`config.mk`:
```
export PLATFORM = asap7
export DESIGN_NAME = seg_scan
export DESIGN_NICKNAME = d
export VERILOG_FILES = /design/src/rtl/seg_scan.sv
export SDC_FILE = /design/constraint.sdc
export NUM_CORES = 1
export LEC_CHECK = 0
export ABC_AREA = 1
export BUFFER_PORTS_ARGS = -buffer_cell BUFx2_ASAP7_75t_R
export CAP_MARGIN = 20
export CORE_MARGIN = 1.5
export CORE_UTILIZATION = 40
export CORNER = BC
export CTS_CLUSTER_DIAMETER = 5
export DETAILED_ROUTE_END_ITERATION = 6
export GPL_ROUTABILITY_DRIVEN = 0
export GPL_TIMING_DRIVEN = 0
export SLEW_MARGIN = 20
export SYNTH_ARGS = -nofsm -noshare
export SYNTH_HDL_FRONTEND = slang
export SYNTH_SLANG_ARGS = --single-unit
```
`constraint.sdc`:
```
# times in ps, capacitances in fF
create_clock -name clk -period 420 [get_ports clk]
set_input_delay 84 -clock clk [delete_from_list [all_inputs] [get_ports clk]]
set_output_delay 84 -clock clk [all_outputs]
set_load 5 [all_outputs]
```
`src/rtl/seg_scan.sv`:
```
// seg_scan: four-digit time-multiplexed scanner feeding a single 7-segment decoder.
// Holds a double-buffered 16-bit display value and walks digits 0..3. Each digit slot
// opens with an all-off guard interval. Optional leading-zero blanking is enabled by
// defining SEG_SCAN_BLANK_EN.
module seg_scan #(
   parameter int unsigned SCAN_DIV = 100000,
   parameter int unsigned GUARD    = 2000
) (
   input  logic        clk,
   input  logic        rst_n,
   input  logic        load,
   input  logic [15:0] value,
   output logic [3:0]  nibble,
   output logic [3:0]  digit_sel,
   output logic        frame_done,
   output logic        pend
);

   localparam int unsigned DIV_W = $clog2(SCAN_DIV);
   localparam logic [DIV_W-1:0] DIV_MAX = DIV_W'(SCAN_DIV - 1);
   localparam logic [DIV_W-1:0] GUARD_V = DIV_W'(GUARD);

   logic [DIV_W-1:0] r_div;
   logic [1:0]       r_idx;
   logic [15:0]      r_pending;
   logic [15:0]      r_disp;
   logic             r_pend;
   logic [3:0]       r_nibble;
   logic [3:0]       r_digit_sel;
   logic             r_frame_done;

   logic             w_div_wrap;
   logic [DIV_W-1:0] w_div_nxt;
   logic [1:0]       w_idx_nxt;
   logic             w_boundary;
   logic [15:0]      w_disp_nxt;
   logic [3:0]       w_nibble_nxt;
   logic             w_lit;
   logic             w_blank;
   logic [3:0]       w_sel_nxt;

   // Next slot position, frame boundary and the display value that applies to it
   always_comb begin
      w_div_wrap = (r_div == DIV_MAX);
      w_div_nxt  = w_div_wrap ? '0 : r_div + DIV_W'(1);
      w_idx_nxt  = w_div_wrap ? r_idx + 2'd1 : r_idx;
      w_boundary = w_div_wrap && (r_idx == 2'd3);
      w_disp_nxt = (w_boundary && r_pend) ? r_pending : r_disp;
      w_nibble_nxt = w_disp_nxt[{w_idx_nxt, 2'b00} +: 4];
   end

   // Leading-zero blanking: digit k is dark when nibbles k..3 are all zero
`ifdef SEG_SCAN_BLANK_EN
   logic w_zero3;
   logic w_zero2;
   logic w_zero1;

   always_comb begin
      w_zero3 = (w_disp_nxt[15:12] == 4'h0);
      w_zero2 = w_zero3 && (w_disp_nxt[11:8] == 4'h0);
      w_zero1 = w_zero2 && (w_disp_nxt[7:4] == 4'h0);
      w_blank = 1'b0;
      case (w_idx_nxt)
         2'd1:    w_blank = w_zero1;
         2'd2:    w_blank = w_zero2;
         2'd3:    w_blank = w_zero3;
         default: w_blank = 1'b0;
      endcase
   end
`else
   always_comb begin
      w_blank = 1'b0;
   end
`endif

   // Active-low enable for the upcoming cycle: one digit low once the guard has elapsed
   always_comb begin
      w_lit     = (w_div_nxt >= GUARD_V);
      w_sel_nxt = 4'hF;
      if (w_lit && !w_blank) begin
         w_sel_nxt[w_idx_nxt] = 1'b0;
      end
   end

   // Scan counters, double buffer and registered outputs, all advancing on one edge
   always_ff @(posedge clk or negedge rst_n) begin
      if (!rst_n) begin
         r_div        <= '0;
         r_idx        <= 2'd0;
         r_pending    <= 16'h0000;
         r_disp       <= 16'h0000;
         r_pend       <= 1'b0;
         r_nibble     <= 4'h0;
         r_digit_sel  <= 4'hF;
         r_frame_done <= 1'b0;
      end else begin
         r_div        <= w_div_nxt;
         r_idx        <= w_idx_nxt;
         r_disp       <= w_disp_nxt;
         r_nibble     <= w_nibble_nxt;
         r_digit_sel  <= w_sel_nxt;
         r_frame_done <= w_boundary;
         // A load always wins over the boundary clear, so a coincident load stays pending
         if (load) begin
            r_pending <= value;
            r_pend    <= 1'b1;
         end else if (w_boundary) begin
            r_pend    <= 1'b0;
         end
      end
   end

   assign nibble     = r_nibble;
   assign digit_sel  = r_digit_sel;
   assign frame_done = r_frame_done;
   assign pend       = r_pend;

endmodule

```
# After elaboration in Yosys (flattened, before gate mapping)
# Cells that the tools add are included.
[op_classes] addsub=2 n_lt_le_gt_ge=3 n_eq_ne=2 n_shift=1 n_mux=8 bitwise_logic=1 n_reduce_logical=4
[ops] op="adder 17 x 1 -> 17 bit, second input constant" n=1
[ops] op="equality test 17 bit, second input constant" n=1
[ops] op=">= comparator 17 x 11 -> 1 bit, second input constant" n=1
[ops] op="two-way mux 17 bit" n=1
[ops] op="two-way mux 16 bit" n=1
[ops] op="indexed part select 16 x 5 -> 4 bit" n=1
[ops] op="two-way mux 4 bit" n=1
[ops] op="inverter 4 bit" n=1
[ops] op="logical AND 1 bit" n=3
[ops] op="< comparator 2 x 3 -> 1 bit, second input constant" n=1
[ops] op="two-way mux 1 bit" n=3
[ops] op="adder 2 x 1 -> 2 bit, second input constant" n=1
[ops] op="demux 1 bit (select 2 bit)" n=1
[ops] op="equality test 2 bit, second input constant" n=1
[ops] op=">= comparator 2 x 1 -> 1 bit, second input constant" n=1
[ops] op="two-way mux 2 bit" n=1
[ops] op="nonzero test 2 bit" n=1
[totals] register_bits=61 output_inout_bits=10 wordCells=29

# Longest topological paths before layout
# Gate-level depths: netlist (run 1).
[depth] ltp_word=8 mapped_depth=12 depth_no_buf=11

# Worst setup path before layout (run 1)
# Ideal clock, no wire load.
[synth_timing] path_type="flip-flop to flip-flop" start="register r_div[0]" end="register r_nibble[2], in the netlist nibble[2]" arrival_ps=213.4 required_ps=405.1 setup_slack_ps=191.7 stages_incl_launch_ff=12 n_path_buf=1 synth_period_minus_slack_ps=228.3 cell_sequence="DFFASRHQNx1 > NOR2x2 > NAND2x2 > INVx3 > NAND2x2 > NOR3x2 > BUFx12f > NAND3x1 > NAND2x1 > NOR2x1 > NOR2x1 > NAND2x2"
[synth_between] elab_chain_len=5 word_cells_on_any_way=6
[synth_lines] item="start: declaration" line="23" rtl="logic [DIV_W-1:0] r_div;"
[synth_lines] item="start signal: assignment" line="97" rtl="r_div <= w_div_nxt;"
[synth_lines] item="equality test 17 bit *" line="44" rtl="w_div_wrap = (r_div == DIV_MAX);"
[synth_lines] item="logical AND 1 bit" line="47" rtl="w_boundary = w_div_wrap && (r_idx == 2'd3);"
[synth_lines] item="logical AND 1 bit" line="48" rtl="w_disp_nxt = (w_boundary && r_pend) ? r_pending : r_disp;"
[synth_lines] item="two-way mux 16 bit" line="48"
[synth_lines] item="indexed part select 16 x 5 -> 4 bit *" line="49" rtl="w_nibble_nxt = w_disp_nxt[{w_idx_nxt, 2'b00} +: 4];"
[synth_lines] item="net w_nibble_nxt[2]" line="37" rtl="logic [3:0] w_nibble_nxt;"
[synth_lines] item="end signal: assignment" line="100" rtl="r_nibble <= w_nibble_nxt;"
[synth_lines] item="end: declaration" line="28" rtl="logic [3:0] r_nibble;"
# Mark *: on every way through the listed nets, which the timed path passes. The rest lies on a longest branch.
# A chain may end at the register's enable or synchronous reset.

# Final worst setup path (run 1)
[layout_timing] start="register r_pend, in the netlist pend" end="output pend"
[layout_lines] item="start: declaration" line="27" rtl="logic r_pend;"
[layout_lines] item="start signal: assignment" line="92" rtl="r_pend <= 1'b0;"
[layout_lines] item="start signal: assignment" line="106" rtl="r_pend <= 1'b1;"
[layout_lines] item="start signal: assignment" line="108" rtl="r_pend <= 1'b0;"
[layout_lines] item="end: declaration" line="16" rtl="output logic pend"
# No word-level cell between the ends.

==> results of run 1 <==
registers in the layout, summed over array words and instances, names as in the netlist:
signal / cells
r_div: 17
r_disp: 16
r_pending: 16
digit_sel: 4
nibble: 4
r_idx: 2
frame_done: 1
pend: 1
layout by cell type, fill, tap and decap left out, drive strengths merged:
master	netlist	routed
NOR2	70	70
DFFASRHQN	61	61
TIEHI	1	61
INV	57	60
BUF	13	53
NAND2	47	47
OAI21	26	26
NAND3	22	22
AO21	20	20
XOR2	10	10
AND2	6	6
AND4	5	5
NOR3	5	5
AOI21	3	3
AND3	2	2
OR4	2	2
AND5	1	1
OA21	1	1
worst reg2reg max path: stages (launching register included):
cell and delay (ps):
DFFASRHQNx1 54, NOR2x2 19, NAND2x2 20, INVx3 11, NAND2x2 14, NOR3x2 30, BUFx12f 28, NAND3x1 15
NAND2x1 12, NOR2x1 10, NOR2x1 12, NAND2x2 10
stage by stage:
stage / instance area, sq um / std cells
floorplan: 54.3 / 412
global placement: 58.7 / 521
detailed placement: 58.7 / 521
CTS: 60.3 / 537
global route: 60.3 / 537
finish: 60.3 / 537
layout make-up:
class,count,share of cell area [%]
Multi-Input combinational cell,220,40.3
Sequential cell,61,38.3
Tie cell,61,4.42
Inverter,57,4.35
Tap cell,82,3.96
Timing Repair Buffer,27,3.26
Buffer,13,2.59
Clock buffer,13,2.34
Clock inverter,3,0.387
worst max-delay path by stage:
stage | to | depth (start not counted) | start
after floorplan | nibble[2] | 11 | r_div[0]
after global placement | nibble[2] | 10 | r_div[13]
after detailed placement | nibble[2] | 11 | r_div[0]
after CTS | pend | 4 | pend
after global routing | pend | 4 | pend
final | pend | 4 | pend
per-layer routing:
metal | vias up | track usage (%) | wire length (microns)
M1 | 1215 | - | -
M2 | 1639 | 13.4 | 397
M3 | 97 | 8.84 | 358
M4 | 22 | 2.10 | 58
M5 | 0 | 1.83 | 26
M6 | 0 | 0 | 0
M7 | - | 0 | 0
power by group:
part | total [mW] | internal [mW] | switching (mW)
combinational | 0.0234 | 0.00834 | 0.0150
sequential | 0.153 | 0.147 | 0.00566
clock | 0.163 | 0.0820 | 0.0813
total | 0.340 | 0.238 | 0.102
logic make-up after synthesis:
family                    Yosys count
DFF                                61
xor gates and xnor gates           10
buffers and inverters              70
and+or+nand+nor                   160
AOI/OAI and AO/OA                  50
other                               1
==> reports/qor.yml, run 1 <==
status:
  run_status: "finished clean"
timing:
  setup_ws_ps: 135
  worst_pin_slew_ps: 218
  maxSlewViolCount: 0
  relSlewSlack_pct: 31.9
  hold_viol: 0
  hold_slack_ps: 39.0
  fin_skew_ps: 2.91
  finalSetupTns_ps: 0
  rsz0062_at_grt: "no"
  setup_viol: 0
  fin_crit_sh_pct: 68.0
  layout_min_cycle_time_ps: 285
  clock.fmax_mhz: 3500
finish:
  seq_area_sq_um: 23.1
  postLayoutCoreUtil_pct: 48.0
  area_growth_pct: 16.7
  nFillCells: 706
  layout.nets: 469
  diodes: 0
  multi_input_area_sq_um: 24.3
  drive_gt1_share_pct: 21.5
logic_synthesis:
  synth_compound_area_share_pct: 10.1
  ys_seq_area_share_pct: 44.7
  ys_seq_elements: 61
  synth.top_cells.by_area: "DFFASRHQNx1 (45%), NOR2x1 (10%), NAND2x1 (6.8%)"
  synthTopCellsByCount: "NOR2x1 (62), DFFASRHQNx1 (61), INVx1 (51)"
  synth-simple-area-share_pct: 33.9
  syn_area_sq_um: 51.7
  synth_comb_area_leader: "simple AND/OR/NAND/NOR gates"
  ys_warn_count: 1
  yosysTopAreaCellShare_pct: 44.7
  ys_types: 29
  syn_area_per_cell_sq_um: 0.147
  synth_top_area_cell: "DFFASRHQNx1"
  synth_xor_area_share_pct: 3.10
  ys.flop_type: "DFFASRHQNx1"
  ys_async_sr_fraction_pct: 100
  synthAdderAreaFrac_pct: 0
  synthCells: 352
  yosysMostFrequentCell: "NOR2x1"
drt:
  drc: 0
  first_pass_iters: 3
  avgViaCountPerCell: 5.54
  ant_nets: 0
  wl_per_cell_microns: 1.56
  totalWireLength_microns: 840
  vias: 2973
  drt_iter0_markers: 101
clock_tree:
  root_buffer: "BUFx4"
  cts-resized-gates: 0
  cts_setup_buffers: 0
  path_clk_slew_ps: 16
  ctsHtreeMaxLevel: 3
  clock_sinks: 61
  cts_buffers: 9
  clk_latency_ps: 46
  cts_tree: "built"
  clockBufferDepth: 2
  cts_hold_buf: 0
power:
  vdd_ir_drop_max_mv: 1.80
  power_density_nw_per_um2: 5630
  p_total_uw: 340
  cellLeakagePower_nw: 30.0
critical_path:
  r2r_cells: 11
  rrSetupSlack_ps: 170
  cp.arrival_ps: 201
  r2r_start: "r_div[0]"
  crit_type: "flip-flop to output pin"
  critPathBufInv: 4
  crit_slowest_cell: "DFFASRHQNx1"
  r2r-end: "nibble[2]"
  cp_max_fo: 10
  crit_path_start_kind: "flip-flop"
  cp_cell_sequence: "BUFx2 -> INVx2 -> BUFx3 -> BUFx2"
  required_ps: 336
  critPathCaptureType: "output pin"
  max_stage_delay_ps: 39
  cpMostUsedCell: "BUFx2"
  cp_top_family: "buffers and inverters"
worst_hold_path:
  worstHoldStart: "r_div[0]"
  hold_path_end: "r_div[0]"
  hp-class: "flip-flop to flip-flop"
  holdPathStages: 0
floorplan:
  rows: 41
  die_w_microns: 14.4
  start_util_pct: 41.2
  io_pins: 29
  chipHeight_microns: 14.4
  die_area_sq_um: 206
  core-area_sq_um: 126
place:
  post-place-ws_ps: 174
  dp_hpwl_microns: 641
  portBuffers: 27
grt:
  grt_overflow: 0
  grt_pass1_vias: 2811
  grt_start_max_net_pins: 62
  grt_pass1_wl_mm: 1.40
  grt_usage_pct: 5.27
flow_run:
  drv_cap: 0
No activity file was read; power rests on OpenSTA's default activity.
==> run 2: changes to the inputs <==
clock period = 240 ps   (was 420 ps; I/O delays follow)
==> run 2 against run 1 <==
Final cell count is 3.5% higher; utilization is 1.6 points higher; sequential power is 75% higher; clock skew is 0.70 ps higher; register-to-register slack worse by 160 ps; sequential share of layout area is 1.2 points lower; critical path type is now flip-flop to flip-flop.
==> reports/qor.yml, run 2 (same netlist as run 1, synthesis figures left out) <==
clock_tree:
  cts_buffers: 9  # unchanged
  clockBufferDepth: 2  # unchanged
  clock_sinks: 61  # unchanged
  clk_latency_ps: 47  # about the same
  ctsHtreeMaxLevel: 3  # unchanged
  root_buffer: "BUFx4"
  cts_tree: "built"
  path_clk_slew_ps: 17  # about the same
drt:
  wl_per_cell_microns: 1.55  # -0.89%
  first_pass_iters: 3  # unchanged
  totalWireLength_microns: 862  # +2.6%
  drc: 0  # unchanged
  drt_iter0_markers: 74  # -27%
  ant_nets: 0  # unchanged
  vias: 3098  # +4.2%
  avgViaCountPerCell: 5.57  # +0.64%
timing:
  clock.fmax_mhz: 4310
  maxSlewViolCount: 0  # unchanged
  layout_min_cycle_time_ps: 232
  finalSetupTns_ps: 0  # unchanged
  rsz0062_at_grt: "no"
  hold_viol: 0  # unchanged
  worst_pin_slew_ps: 212  # -5.64 ps
  fin_crit_sh_pct: 96.8
  fin_skew_ps: 3.61  # +0.701 ps
  relSlewSlack_pct: 33.6  # +1.8 points
  setup_viol: 0  # unchanged
  hold_slack_ps: 11.3  # -27.7 ps
critical_path:
  critPathCaptureType: "flip-flop"
  crit_type: "flip-flop to flip-flop"
  cp.arrival_ps: 265  # +63 ps
  crit_start: "r_div[9]"
  cpMostUsedCell: "NOR2x1"
  crit_path_start_kind: "flip-flop"
  required_ps: 272  # -64 ps
  cp_cell_sequence: "NOR2x1 -> NAND2x1 -> NOR2x1 -> NAND2x2 -> NOR2x2 -> XOR2x2 -> INVx4 -> NAND2x2 -> NOR2x1 -> NOR2x1 -> NAND2x2"
  cp_max_fo: 5  # -5
  r2r_start: "r_div[9]"
  crit_slowest_cell: "DFFASRHQNx1"
  max_stage_delay_ps: 57  # +18 ps
floorplan:
  die_area_sq_um: 206  # unchanged
  io_pins: 29  # unchanged
  core-area_sq_um: 126  # unchanged
  chipHeight_microns: 14.4  # unchanged
  start_util_pct: 41.2  # unchanged
  rows: 41  # unchanged
  die_w_microns: 14.4  # unchanged
status:
  run_status: "finished clean"
finish:
  area_growth_pct: 20.6
  layout_commonest_cell: "NOR2x1"
  top_regs: "r_div x17, r_disp x16, r_pending x16"
  layout.nets: 488  # +4.1%
  top_register: "r_div"
  drive_gt1_share_pct: 25.1  # +3.6 points
  stdcell_count: 556  # +3.5%
  final_cell_mix: "NOR2x1 (62), DFFASRHQNx1 (61), TIEHIx1 (61), INVx1 (51), NAND2x1 (38)"
  largest_register_ffs: 17  # unchanged
  final_area_sq_um: 62.3  # +3.4%
  diodes: 0  # unchanged
grt:
  grt_pass1_vias: 2844  # +1.2%
  grt_overflow: 0  # unchanged
  grt_pass1_wl_mm: 1.42  # +1.1%
  grt_start_max_net_pins: 62  # unchanged
  grt_usage_pct: 5.32  # +0.047 points
power:
  vdd_ir_drop_max_mv: 3.11  # +73%
  power_density_nw_per_um2: 9540  # +70%
  cellLeakagePower_nw: 33.3  # +11%
  p_total_uw: 595  # +75%
place:
  place_area_sq_um: 58.7  # unchanged
  dp_hpwl_microns: 641  # unchanged
  portBuffers: 27  # unchanged
  dp_cells: 521  # unchanged
worst_hold_path:
  worstHoldStart: "value[13]"
  hp-class: "input port to flip-flop"
flow_run:
  drv_cap: 0  # unchanged
[run 2: cell types whose count changed in the layout (fill, tap and decap cells not counted), sizes merged]
cell / previous run / this run
BUF: 53 / 72
[run 2: final timing paths]
path	to	slack, ps	depth (start not counted)
min reg2reg	r_disp[15]	50	3
min	r_pending[13]	11	2
min in group asynchronous	r_div[6]	38	1
max in group asynchronous	digit_sel[0]	119	1
max reg2reg	nibble[2]	8	11
max	nibble[2]	8	11
[run 2: final cells by class]
type | count | area, sq um
fillers | 715 | 63.2
clock buffers | 13 | 1.41
clock inverters | 3 | 0.233
tie cells | 61 | 2.67
repair buffers | 46 | 3.81
plain buffers | 13 | 1.60
multi-input cells | 220 | 24.5
well taps | 82 | 2.39
inverters | 57 | 2.65
flip-flops and latches | 61 | 23.1
[run 2: where the power goes]
group	internal [mW]	total (mW)	switching, mW
combinational	0.0146	0.0409	0.0263
sequential	0.257	0.267	0.00990
clock	0.144	0.287	0.143
total	0.416	0.595	0.179
[run 2: critical path: cells and delay by family (launching register included)]
family	cells	cell delay, ps
and+or+nand+nor	9	117
DFF	1	57
xor gates and xnor gates	1	30
buffers and inverters	1	11
[run 2: layer usage]
metal | global-route usage (%) | wire length [microns] | part of all wire (%) | up-vias
M5 | 1.83 | 26 | 3.0 | 0
M6 | 0 | 0 | 0 | 0
M2 | 13.4 | 393 | 46 | 1722
M3 | 9.03 | 385 | 45 | 104
M4 | 2.10 | 58 | 6.7 | 19
M1 | - | - | - | 1253
M7 | 0 | 0 | 0 | -
[run 2: per-stage QoR]
stage	worst slack, ps	utilization, %
after global placement	-4.95	46.7
after CTS	0.234	48.4
final	7.76	49.7
after detailed placement	-6.31	46.7
after floorplan	11.7	-
after global routing	1.48	49.7
[run 2: what timing repair did]
item / CTS / global route
setup buffers: 4 / 15
hold buffers: 0 / 0
pin swaps: 1 / 4
endpoints found under the setup margin: 5 / 9
resized for setup: 2 / 4
==> run 3: changes to the inputs <==
ABC_AREA = 0   (was 1)
clock period = 220 ps   (was 240 ps; I/O delays follow)
==> run 3 against run 2 <==
The run now ends with setup timing unresolved; sequential power up 8.2%; area after synthesis decreased by 18%; clock skew is 0.90 ps higher; setup slack worse by 20 ps; count of clock-buffer cells in the layout up 1; maximum frequency shrank 0.17%; flip-flop and latch count did not move; total power is 7.3% higher; largest power group unchanged.
==> reports/qor.yml, run 3 <==
logic_synthesis:
  synthCells: 263  # -25%
  synth_top_area_cell: "DFFASRHQNx1"
  ys_seq_elements: 61  # unchanged
  ys_async_sr_fraction_pct: 100  # unchanged
  ys_types: 36  # +24%
  synthTopCellsByCount: "DFFASRHQNx1 (61), INVx1 (29), NOR2x1 (19)"
  syn_area_sq_um: 42.3  # -18%
  ys_seq_area_share_pct: 54.6  # +9.9 points
  yosysMostFrequentCell: "DFFASRHQNx1"
  ys.flop_type: "DFFASRHQNx1"
  syn_area_per_cell_sq_um: 0.161  # +9.6%
  yosysTopAreaCellShare_pct: 54.6  # +9.9 points
  ys_warn_count: 1  # unchanged
  synth.top_cells.by_area: "DFFASRHQNx1 (55%), NOR2x1 (3.9%), AO21x1 (3.7%)"
place:
  dp_cells: 424  # -19%
  portBuffers: 27  # unchanged
  place_area_sq_um: 49.1  # -16%
  dp_hpwl_microns: 500  # -22%
finish:
  multi_input_area_sq_um: 16.9  # -31%
  stdcell_count: 457  # -18%
  seq_area_sq_um: 23.1  # unchanged
  drive_gt1_share_pct: 35.8  # +11 points
  final_cell_mix: "DFFASRHQNx1 (61), TIEHIx1 (61), BUFx2 (44), INVx1 (28), NOR2x1 (19)"
  top_register: "r_div"
  largest_register_ffs: 17  # unchanged
  diodes: 0  # unchanged
  layout.nets: 397  # -19%
  final_area_sq_um: 52.4  # -16%
  top_regs: "r_div x17, r_disp x16, r_pending x16"
  nFillCells: 542  # -24%
  area_growth_pct: 23.9
drt:
  vias: 2607  # -16%
  totalWireLength_microns: 706  # -18%
  wl_per_cell_microns: 1.54  # -0.35%
  drt_iter0_markers: 52  # -30%
  drc: 0  # unchanged
  avgViaCountPerCell: 5.70  # +2.4%
  ant_nets: 0  # unchanged
  first_pass_iters: 2  # -1
floorplan:
  start_util_pct: 41.3  # +0.14 points
  chipHeight_microns: 13.3  # -7.5%
  rows: 37  # -9.8%
  die_area_sq_um: 177  # -14%
  io_pins: 29  # unchanged
  core-area_sq_um: 102  # -18%
  die_w_microns: 13.3  # -7.5%
timing:
  finalSetupTns_ps: -63.1  # -63.1 ps
  relSlewSlack_pct: 32.4  # -1.2 points
  maxSlewViolCount: 0  # unchanged
  hold_slack_ps: 7.82  # -3.44 ps
  hold_viol: 0  # unchanged
  layout_min_cycle_time_ps: 233  # +0.393 ps
  fin_crit_sh_pct: 106  # +9.0 points
  worst_pin_slew_ps: 216  # +3.90 ps
  setup_viol: 8  # +8
  rsz0062_at_grt: "yes"
  clock.fmax_mhz: 4300  # -0.17%
  fin_skew_ps: 4.51  # +0.903 ps
  setup_ws_ps: -12.6  # -20.4 ps
clock_tree:
  ctsHtreeMaxLevel: 3  # unchanged
  path_clk_slew_ps: 25  # +8 ps
  root_buffer: "BUFx2"
  clk_latency_ps: 45  # -2 ps
  cts_tree: "built"
  cts_buffers: 9  # unchanged
  clockBufferDepth: 2  # unchanged
  clock_sinks: 61  # unchanged
critical_path:
  critPathBufInv: 2  # +1
  cp_cell_sequence: "OR5x1 -> BUFx6f -> OR4x1 -> BUFx6f -> OR2x2 -> AOI22x1 -> AND4x2 -> OR2x2"
  cp_top_family: "simple AND/OR/NAND/NOR gates"
  rrSetupSlack_ps: -13  # -20 ps
  critPathCaptureType: "flip-flop"
  crit_path_start_kind: "flip-flop"
  r2r_start: "r_div[4]"
  cp.arrival_ps: 263  # -2 ps
  crit_type: "flip-flop to flip-flop"
  max_stage_delay_ps: 49  # -8 ps
  crit_slowest_cell: "DFFASRHQNx1"
  cp_max_fo: 8  # +3
  r2r-end: "digit_sel[3]"
  required_ps: 250  # -22 ps
  r2r_cells: 8  # -3
grt:
  grt_overflow: 0  # unchanged
  grt_pass1_wl_mm: 1.16  # -19%
  grt_start_max_net_pins: 62  # unchanged
  grt_usage_pct: 5.04  # -0.28 points
  grt_pass1_vias: 2437  # -14%
power:
  p_comb_share_pct: 7.3  # +0.4 points
  power_density_nw_per_um2: 12200  # +28%
  p_total_uw: 638  # +7.3%
  p_int_uw: 448  # +7.8%
  power_frac_clock_pct: 47.4  # -0.8 points
  power_switching_uw: 190  # +6.1%
  vdd_ir_drop_max_mv: 3.54  # +14%
  cellLeakagePower_nw: 27.4  # -18%
  seq_power_share_pct: 45.3  # +0.4 points
  swShare_pct: 29.8  # -0.34 points
status:
  violations: "setup timing"
  run_status: "finished with violations"
flow_run:
  drv_cap: 0  # unchanged
worst_hold_path:
  hp-class: "input port to flip-flop"
  worstHoldStart: "value[13]"
  holdPathStages: 2  # unchanged
  hold_path_end: "r_pending[13]"
==> run 3: worst max path at each step <==
stage                     slack [ps]      from  depth (start not counted)      endpoint
after floorplan                  -14  r_div[1]                          8  digit_sel[1]
after global placement           -24  r_div[1]                          8  digit_sel[2]
after detailed placement         -24  r_div[1]                          8  digit_sel[2]
after CTS                        -19  r_div[4]                          8  digit_sel[3]
after global routing             -21  r_div[4]                          8  digit_sel[3]
final                            -13  r_div[4]                          8  digit_sel[3]
==> run 3: through the flow <==
step           util (%)  worst slack, ps
2_1_floorplan         -            -14.4
3_3_place_gp       47.9            -23.7
3_5_place_dp       47.9            -24.5
4_1_cts            50.6            -18.5
5_1_grt            51.2            -21.4
6_report           51.2            -12.6
==> run 3: power by group through the flow <==
stage	Sequential [mW]	Clock (mW)	Combinational (mW)
after global routing	0.290	0.319	0.0500
after detailed placement	0.298	0	0.0465
after floorplan	0.296	0	0.0295
after CTS	0.289	0.306	0.0466
after global placement	0.298	0	0.0461
final	0.289	0.303	0.0465
==> run 3: cell type report <==
| cell class | count | area share, % |
|---|---|---|
| Clock inverter | 2 | 0.306 |
| Multi-Input combinational cell | 160 | 32.3 |
| Clock buffer | 14 | 2.75 |
| Sequential cell | 61 | 44.1 |
| Tie cell | 61 | 5.09 |
| Timing Repair Buffer | 44 | 6.67 |
| Buffer | 12 | 2.25 |
| Inverter | 29 | 2.45 |
| Tap cell | 74 | 4.11 |
==> run 3: cells by family after synthesis <==
group,share of synthesized area (%)
other cells,0.103
flops,54.6
buf+inv,5.68
compound gates,14.0
simple gates,22.2
xor+xnor,3.41
==> run 3: repair_timing <==
| action | CTS | global route |
|---|---|---|
| cloned | 0 | 1 |
| hold buffers | 0 | 0 |
| pin swaps | 6 | 7 |
| gates resized for setup | 5 | 1 |
| setup buffers | 10 | 6 |
| endpoints found under the setup margin | 8 | 14 |
==> run 3: metal layers <==
| layer | GRT usage [%] | vias up | routed length [microns] |
|---|---|---|---|
| M4 | 1.80 | 22 | 50 |
| M5 | 1.89 | 0 | 21 |
| M6 | 0 | 0 | 0 |
| M3 | 9.60 | 101 | 332 |
| M7 | 0 | - | 0 |
| M1 | - | 1033 | - |
| M2 | 11.5 | 1451 | 302 |
==> run 3: worst reg2reg max path: stages, from the launching register on <==
cell	delay (ps)
DFFASRHQNx1	49
OR5x1	33
BUFx6f	17
OR4x1	29
BUFx6f	16
OR2x2	19
AOI22x1	11
AND4x2	29
OR2x2	17
